## src/rtl/mips_core_pkg.sv

```systemverilog
// mips_core_pkg
// Shared types for the core plus the branch-predictor helpers.
//   branch_outcome : direction encoding shared by DEC/EX (NOT_TAKEN=0, TAKEN=1)
//   bp_state_t     : predictor FSM states (table init sweep, normal run)
//   sat_update     : 2-bit saturating counter step
package mips_core_pkg;

  typedef enum logic {
    NOT_TAKEN = 1'b0,
    TAKEN     = 1'b1
  } branch_outcome;

  typedef enum logic {
    BP_INIT = 1'b0,
    BP_RUN  = 1'b1
  } bp_state_t;

  // Step a 2-bit counter toward taken (up=1) or not-taken (up=0), clamped at 3/0.
  function automatic logic [1:0] sat_update(input logic [1:0] cnt, input logic up);
    logic [1:0] res;
    res = cnt;
    if (up) begin
      if (cnt != 2'b11) res = cnt + 2'd1;
    end else begin
      if (cnt != 2'b00) res = cnt - 2'd1;
    end
    return res;
  endfunction

endpackage

```

## src/rtl/bp_counter_table.sv

```systemverilog
// bp_counter_table
// 2^INDEX_WIDTH x 2-bit pattern table. No reset on storage so it maps to RAM;
// contents are defined by the predictor's init sweep.
//   clk           : clock
//   pred_addr_i   : predict-side read address (async read)
//   pred_cnt_o    : counter at pred_addr_i
//   train_addr_i  : training-side read address (async read, feeds the RMW)
//   train_cnt_o   : counter at train_addr_i
//   we_i          : write enable
//   waddr_i       : write address
//   wdata_i       : write data
// Reads return the stored value; a write lands on the next clock edge, so a
// same-cycle read of the written index sees the old counter.
module bp_counter_table #(
  parameter int INDEX_WIDTH = 10
) (
  input  logic                   clk,
  input  logic [INDEX_WIDTH-1:0] pred_addr_i,
  output logic [1:0]             pred_cnt_o,
  input  logic [INDEX_WIDTH-1:0] train_addr_i,
  output logic [1:0]             train_cnt_o,
  input  logic                   we_i,
  input  logic [INDEX_WIDTH-1:0] waddr_i,
  input  logic [1:0]             wdata_i
);

  localparam int DEPTH = 1 << INDEX_WIDTH;

  logic [1:0] mem [DEPTH];

  always_ff @(posedge clk) begin
    if (we_i) mem[waddr_i] <= wdata_i;
  end

  assign pred_cnt_o  = mem[pred_addr_i];
  assign train_cnt_o = mem[train_addr_i];

endmodule

```

## src/rtl/gshare_branch_predictor.sv

```systemverilog
// gshare_branch_predictor
// Gshare direction predictor for conditional branches. DEC queries it, EX
// trains it. Index = PC word bits XOR global history; 2-bit counters.
//   clk, rst_n       : clock, async active-low reset
//   i_req_valid      : DEC has a conditional branch
//   i_req_pc         : its PC
//   i_req_stall      : DEC stalled, request is a repeat (no GHR/stat update)
//   o_prediction     : 1=TAKEN, combinational from i_req_pc and GHR
//   o_req_ghr        : GHR snapshot used for this prediction (travels to EX)
//   i_fb_valid       : EX resolved a conditional branch
//   i_fb_pc          : its PC
//   i_fb_ghr         : snapshot that came back from o_req_ghr
//   i_fb_prediction  : direction that was predicted
//   i_fb_outcome     : actual direction
//   o_ready          : init sweep finished
//   o_stat_pred      : accepted predictions (wraps)
//   o_stat_miss      : mispredicted resolutions (wraps)
module gshare_branch_predictor
  import mips_core_pkg::*;
#(
  parameter int         INDEX_WIDTH = 10,
  parameter int         GHR_WIDTH   = 10,
  parameter logic [1:0] CNT_INIT    = 2'b01
) (
  input  logic                 clk,
  input  logic                 rst_n,
  input  logic                 i_req_valid,
  input  logic [31:0]          i_req_pc,
  input  logic                 i_req_stall,
  output logic                 o_prediction,
  output logic [GHR_WIDTH-1:0] o_req_ghr,
  input  logic                 i_fb_valid,
  input  logic [31:0]          i_fb_pc,
  input  logic [GHR_WIDTH-1:0] i_fb_ghr,
  input  logic                 i_fb_prediction,
  input  logic                 i_fb_outcome,
  output logic                 o_ready,
  output logic [31:0]          o_stat_pred,
  output logic [31:0]          o_stat_miss
);

  // The shift uses GHR[GHR_WIDTH-2:0], so at least two history bits are needed.
  if (GHR_WIDTH > INDEX_WIDTH || GHR_WIDTH < 2) begin : g_bad_ghr_width
    $error("gshare_branch_predictor: GHR_WIDTH must be in 2..INDEX_WIDTH");
  end

  localparam logic [INDEX_WIDTH-1:0] LAST_IDX = {INDEX_WIDTH{1'b1}};

  bp_state_t              state_q;
  logic [INDEX_WIDTH-1:0] ptr_q;
  logic                   ready_q;
  logic [GHR_WIDTH-1:0]   ghr_q, ghr_d;
  logic [31:0]            stat_pred_q, stat_pred_d;
  logic [31:0]            stat_miss_q, stat_miss_d;

  logic                   run;
  logic [INDEX_WIDTH-1:0] req_idx, fb_idx;
  logic [1:0]             req_cnt, fb_cnt;
  logic                   accept, train, miss;
  logic                   tbl_we;
  logic [INDEX_WIDTH-1:0] tbl_waddr;
  logic [1:0]             tbl_wdata;

  assign run = (state_q == BP_RUN);

  // History is zero-extended to the index width before hashing.
  assign req_idx = i_req_pc[INDEX_WIDTH+1:2] ^ INDEX_WIDTH'(ghr_q);
  assign fb_idx  = i_fb_pc[INDEX_WIDTH+1:2]  ^ INDEX_WIDTH'(i_fb_ghr);

  bp_counter_table #(
    .INDEX_WIDTH(INDEX_WIDTH)
  ) u_table (
    .clk          (clk),
    .pred_addr_i  (req_idx),
    .pred_cnt_o   (req_cnt),
    .train_addr_i (fb_idx),
    .train_cnt_o  (fb_cnt),
    .we_i         (tbl_we),
    .waddr_i      (tbl_waddr),
    .wdata_i      (tbl_wdata)
  );

  assign o_prediction = run & req_cnt[1];
  assign o_req_ghr    = ghr_q;
  assign o_ready      = ready_q;
  assign o_stat_pred  = stat_pred_q;
  assign o_stat_miss  = stat_miss_q;

  assign accept = run & i_req_valid & ~i_req_stall;
  assign train  = run & i_fb_valid;
  assign miss   = train & (i_fb_prediction != i_fb_outcome);

  // Sweep owns the write port while initialising; training only runs after.
  always_comb begin
    tbl_we    = train;
    tbl_waddr = fb_idx;
    tbl_wdata = sat_update(fb_cnt, i_fb_outcome);
    if (!run) begin
      tbl_we    = 1'b1;
      tbl_waddr = ptr_q;
      tbl_wdata = CNT_INIT;
    end
  end

  // A repair means the branch now in DEC is wrong-path, so its speculative
  // history push is dropped; its prediction still counts as accepted.
  always_comb begin
    ghr_d       = ghr_q;
    stat_pred_d = stat_pred_q;
    stat_miss_d = stat_miss_q;
    if (accept) begin
      ghr_d       = {ghr_q[GHR_WIDTH-2:0], o_prediction};
      stat_pred_d = stat_pred_q + 32'd1;
    end
    if (miss) begin
      ghr_d       = {i_fb_ghr[GHR_WIDTH-2:0], i_fb_outcome};
      stat_miss_d = stat_miss_q + 32'd1;
    end
  end

  always_ff @(posedge clk or negedge rst_n) begin
    if (!rst_n) begin
      state_q <= BP_INIT;
      ptr_q   <= '0;
      ready_q <= 1'b0;
    end else begin
      case (state_q)
        BP_INIT: begin
          if (ptr_q == LAST_IDX) begin
            state_q <= BP_RUN;
            ready_q <= 1'b1;
          end else begin
            ptr_q <= ptr_q + 1'b1;
          end
        end
        BP_RUN: begin
          state_q <= BP_RUN;
          ready_q <= 1'b1;
        end
        default: begin
          state_q <= BP_INIT;
          ptr_q   <= '0;
          ready_q <= 1'b0;
        end
      endcase
    end
  end

  always_ff @(posedge clk or negedge rst_n) begin
    if (!rst_n) begin
      ghr_q       <= '0;
      stat_pred_q <= '0;
      stat_miss_q <= '0;
    end else begin
      ghr_q       <= ghr_d;
      stat_pred_q <= stat_pred_d;
      stat_miss_q <= stat_miss_d;
    end
  end

  // PC bits outside the index field are intentionally not hashed.
  logic unused_pc_bits;
  assign unused_pc_bits = ^{i_req_pc[31:INDEX_WIDTH+2], i_req_pc[1:0],
                            i_fb_pc[31:INDEX_WIDTH+2], i_fb_pc[1:0]};

endmodule
```

## config.mk

```make
export PLATFORM = ihp-sg13g2
export DESIGN_NAME = gshare_branch_predictor
export DESIGN_NICKNAME = d
export VERILOG_FILES = /design/src/rtl/mips_core_pkg.sv /design/src/rtl/bp_counter_table.sv /design/src/rtl/gshare_branch_predictor.sv
export SDC_FILE = /design/constraint.sdc
export NUM_CORES = 2
export LEC_CHECK = 0
export BUFFER_PORTS_ARGS = -buffer_cell sg13g2_buf_2
export CAP_MARGIN = 20
export CORE_MARGIN = 20
export CORE_UTILIZATION = 40
export CTS_CLUSTER_DIAMETER = 200
export DETAILED_ROUTE_END_ITERATION = 8
export SKIP_LAST_GASP = 1
export SLEW_MARGIN = 25
export SYNTH_ARGS = -nofsm -noshare
export SYNTH_HDL_FRONTEND = slang
export SYNTH_SLANG_ARGS = --single-unit
```

## constraint.sdc

```tcl
create_clock -name clk -period 4.45 [get_ports clk]
set_clock_uncertainty 0.2 [all_clocks]
set_input_delay 0.89 -clock clk [delete_from_list [all_inputs] [get_ports clk]]
set_output_delay 0.89 -clock clk [all_outputs]
set_load 0.01 [all_outputs]
```

* After elaboration in Yosys (flattened, before gate mapping) *
Memory sizes are Yosys's and may differ from the RTL's.
Index checks and enable logic that the tools add are counted.

storage, ports and cells
  register bits after elaboration = 86
  bits in writable memories = 2048
  input bits = 81
  output and inout port bits = 76
  word-level logic and storage cells = 43
  memories kept = 1

operators by class
  $add $sub $neg = 5
  equality and inequality tests = 4
  muxes and demuxes = 14
  bitwise gates (word level) = 10
  reductions and logical operators = 3

memory list
  memory       depth  bits a word  read ports  clocked after Yosys merged registers in  write ports  RTL line                text
  u_table.mem  1024   2            2           0                                        1            bp_counter_table.sv:29  logic [1:0] mem [DEPTH];

operators with widths
  cell                                               number
  adder 32 x 1 -> 32 bit (second input constant)     2
  2-to-1 mux 10 bit                                  3
  bitwise XOR 10 bit                                 2
  adder 10 x 1 -> 10 bit (second input constant)     1
  == test 10 bit (second input constant)             1
  2-to-1 mux 2 bit                                   4
  AND 1 bit                                          5
  2-to-1 mux 1 bit                                   5
  inequality test 2 bit (second input constant)      2
  one-hot mux 1 bit (2 select lines)                 2
  nonzero test 2 bit                                 2
  NOT 1 bit                                          3
  adder 2 x 1 -> 2 bit (second input constant)       1
  AND reduction 2 bit                                1
  subtractor 2 x 1 -> 2 bit (second input constant)  1
  inequality test 1 bit                              1

* Logic depth before layout (Yosys ltp) *
An unclocked memory read counts as a cell.

  depth after elaboration = 6
  gate-level depth with buffers = 22
  mapped depth without buffers = 12

* By module *
A second synthesis with hierarchy kept.

unflattened totals
  cells, all modules = 8992
  area, all modules = 222195.5 µm²

by module, submodules not included
  module                   times used  cells each  area an instance (µm²)  seq. area each (µm²)
  bp_counter_table         1           8595        214359.2                100329.1
  gshare_branch_predictor  1           397         7836.4                  4213.0

* Least setup slack after synthesis *
OpenSTA, ideal clock, no wires.

  kind = input to output
  start = input port i_req_pc[4]
  end = output port o_prediction
  arrival time = 2.680 ns
  data required time = 3.360 ns
  path slack = 0.680 ns
  stages on the path = 11
  buffers on the path = 3
  cell sequence = xnor2_1 buf_2 buf_2 buf_1 mux4_1 mux4_1 mux4_1 a22oi_1 nand3_1 a21oi_1 a22oi_1

on the way
  longest elaborated chain between the ends = 3

RTL lines
  item                   RTL line                       text
  from (decl)            gshare_branch_predictor.sv:28  input logic [31:0] i_req_pc,
  bitwise XOR 10 bit     gshare_branch_predictor.sv:67  assign req_idx = i_req_pc[INDEX_WIDTH+1:2] ^ INDEX_WIDTH'(ghr_q);
  memory (1024 x 2 bit)  --
  AND 1 bit              gshare_branch_predictor.sv:83  assign o_prediction = run & req_cnt[1];
  to (decl)              gshare_branch_predictor.sv:30  output logic o_prediction,

No other way between the ends.

* Worst setup path after layout *
  start = input port i_fb_ghr[2]
  end = memory u_table.mem[265][1]

on the way
  longest elaborated chain between the ends = 6
  elaborated cells on any way between the ends = 11
  classes of those cells = add/sub: 2; eq/ne: 1; mux: 5; bitwise: 1; reduce/logical: 1; memory: 1

RTL lines
  item                                               RTL line                                  text
  from (decl)                                        gshare_branch_predictor.sv:34             input logic [GHR_WIDTH-1:0] i_fb_ghr,
  bitwise XOR 10 bit (*)                             gshare_branch_predictor.sv:68             assign fb_idx = i_fb_pc[INDEX_WIDTH+1:2] ^ INDEX_WIDTH'(i_fb_ghr);
  memory (1024 x 2 bit)                              --
  subtractor 2 x 1 -> 2 bit (tied with other cells)  mips_core_pkg.sv:25                       if (cnt != 2'b00) res = cnt - 2'd1;
  2-to-1 mux 2 bit, on equally long branches         mips_core_pkg.sv:25, mips_core_pkg.sv:23
  2-to-1 mux 2 bit                                   mips_core_pkg.sv:22                       if (up) begin
  2-to-1 mux 2 bit                                   gshare_branch_predictor.sv:98             if (!run) begin
  to (decl)                                          bp_counter_table.sv:29

Every way passes the cells marked *; elsewhere a longest branch is shown, timed or not.

==> qor.csv <==
metric,value,unit
crit_arrival,4.60,ns
grtUsageTotal,11.6,%
mostFrequentLayoutCells,"mux2_1, dfrbpq_1, tiehi",
grt_first_pass_wirelength,740000,µm
p_sw,8.18,mW
finalWorstSetupSlack,-0.0243,ns
wl_per_cell,46.8,µm
wl_metal2,261000,µm
dieArea,575000,µm²
synth_cell_types,39,
nets,11500,
post-route-period-util,101,%
postSynthAreaPerCell,24.9,µm²
numCtsBuffers,340,
worst-path-buf-inv,12,
rsz0062_at_grt,yes,
drc,0,
swShare,16.7,%
final_common_cell,mux2_1,
pwr-share-seq,53.5,%
critPathMaxStageDelay,0.34,ns
multi_input_area,89500,µm²
htree_num_levels,6,
holdPathStages,1,
drv_slew,0,
synthDominantCellAreaShare,50.7,%
synth_top_area_cell,dfrbpq_1,
initial_core_util,40.2,%
ys_seq_area_share,50.7,%
via_per_inst,6.68,
dpl.cell_count,11100,
antenna_found_initial,8,
cts_tree,built,
holdWs,0.0787,ns
reg2reg_depth,20,
hold_violations,0,
syn_inst,8284,
path_max_fanout,8,
taps,0,
combPwrFrac,7.1,%
internal_power,40.8,mW
hold_path_end,o_stat_miss[31],
cp_common_cell,buf_8,
area_delta_synth_final,19.0,%
coreArea,513000,µm²
slew_headroom,55.1,%
cts_buffer_depth,4,
wl_metal4,25100,µm
final.fill_count,27600,
startpoint_type,input port,
power_density,199,nW/µm²
regArea,105000,µm²
fp.dieH,758,µm
grt_overflow,0,
wl_metal3,248000,µm
rows,189,
totalPowerFinal,49.0,mW
drv_fanout,0,
pwr-share-clk,39.4,%
postRouteWirelength,536000,µm
ys_ff_latch,2134,
synth_area,206000,µm²
final_antenna_net_count,0,
final_cell_count_no_fill,11500,
tightest_slew,1.13,ns
grt_pass1_vias,80000,
root_buffer,buf_16,
die_x,758,µm
path_cells,"buf_2, xnor2_1, buf_8, buf_16, buf_2, mux2_1, nor4_1, nor4_1, nand4_1, buf_4, a21oi_1, nor3_1, buf_2, a221oi_1, buf_4, a21o_1, o21ai_1, a21oi_2, buf_8, buf_8, buf_8, buf_1, buf_1, mux2_1",
max_cap_violations,0,
num_vias,76500,
cts.clk_slew.worst_paths,0.02,ns
first_iter_violations,5175,
violations,setup timing,
min_period,4.47,ns
fmax,224,MHz
dpl_cell_area,228000,µm²
grt_max_degree,9,
utilization,47.9,%
postCtsHoldBufs,0,
insertion_delay,0.47,ns
required,4.58,ns
gp_congestion,0.531,
synthTopCellsByArea,"dfrbpq_1, mux2_1, mux4_1, nand2_1, buf_8",
outcome,finished with violations,
power.leakage,18500,nW
end_kind,flop,
dpl_worst_slack,-0.595,ns
dp_hpwl,417000,µm
slowest_stage,nor4_1,
drive_gt1_share,11.5,%
first_pass_iters,6,
path_class,input port to flop,
hp-class,flop to flop,
clock-sinks,2134,
min_from,o_stat_miss[31],
cp_top_family,buffers and inverters,
r2r_setup_slack,0.92,ns
yosysWarnings,1,
ir_worst_vdd,5310,µV
fin_area,246000,µm²
worstReg2RegEnd,u_table.mem[265][1],
setup_tns,-0.189,ns
reg2reg_from,u_table.mem[77][1],
io_pins,157,
port_buffers,112,
finalSetupViolCount,12,
flip-flops by register name (all words and copies together), names as in the netlist:
| signal | flops |
|---|---|
| o_ready | 1 |
| ptr_q | 10 |
| o_stat_miss | 32 |
| run | 1 |
| o_req_ghr | 10 |
| o_stat_pred | 32 |
| u_table.mem | 2048 |
repair_timing:
item	4_1_cts	5_1_grt
resized for setup	11	16
pin swaps	3	8
setup endpoints to repair	9	64
setup buffers	0	7
layout make-up:
type / count / share of cell area (%)
clock inverter: 1 / 0.00295
tie: 2048 / 6.05
clock buffer: 393 / 7.26
sequential: 2134 / 42.5
inverter: 74 / 0.164
timing repair buffer: 1590 / 7.55
antenna: 3 / 0.00665
multi-input combinational: 5216 / 36.4
power groups by stage:
stage | registers [mW] | logic [mW] | clock network, mW
2_1_floorplan | 26.4 | 2.41 | 0
3_3_place_gp | 26.4 | 3.39 | 0
3_5_place_dp | 26.4 | 3.40 | 0
4_1_cts | 26.2 | 3.41 | 19.2
5_1_grt | 26.2 | 3.62 | 19.9
6_report | 26.2 | 3.48 | 19.3
routing by layer:
layer   track usage [%]  part of all wire (%)  up-vias
Metal4            0.720                   4.7      140
Metal2             26.5                    49    37000
Metal5            0.127                  0.46        -
Metal1                -                     -    37000
Metal3             19.5                    46     2406
cells by family (layout without fill, tap and decap cells):
family	after synthesis	in the layout	synth area share, %
multiplexers	2981	2981	34.0
flip-flops	2134	2134	50.7
AND/OR/NAND/NOR	1802	1802	6.97
buffers and inverters	933	2058	5.99
AO/OA/AOI/OAI	327	327	1.64
XOR/XNOR	106	106	0.745
other	1	2051	0.00352
worst max path at each step:
stage	start	end	slack (ns)	cells past startpoint
3_5_place_dp	i_fb_ghr[7]	u_table.mem[287][1]	-0.60	20
6_report	i_fb_ghr[2]	u_table.mem[265][1]	-0.02	24
2_1_floorplan	i_req_pc[4]	o_prediction	0.68	11
3_3_place_gp	i_fb_ghr[7]	u_table.mem[45][1]	-0.42	18
5_1_grt	i_req_pc[2]	o_prediction	-0.10	17
4_1_cts	i_req_pc[4]	o_prediction	-0.008	17
synth_stat cells, drive strengths merged:
| cell | count |
|---|---|
| nor3 | 43 |
| o21ai | 95 |
| nand4 | 41 |
| inv | 74 |
| nand2b | 28 |
| nand3b | 4 |
| tiehi | 1 |
| or4 | 5 |
| and3 | 14 |
| mux2 | 2175 |
| xnor2 | 68 |
| dfrbpq | 2134 |
| mux4 | 806 |
| nand2 | 1143 |
| a21oi | 91 |
| xor2 | 38 |
| and2 | 203 |
| nor2 | 154 |
| nor4 | 27 |
| nor2b | 19 |
| a21o | 12 |
| or3 | 11 |
| and4 | 10 |
| a22oi | 92 |
| a221oi | 37 |
| nand3 | 96 |
| or2 | 4 |
| buf | 859 |
Power figures use the tool's default switching activity.
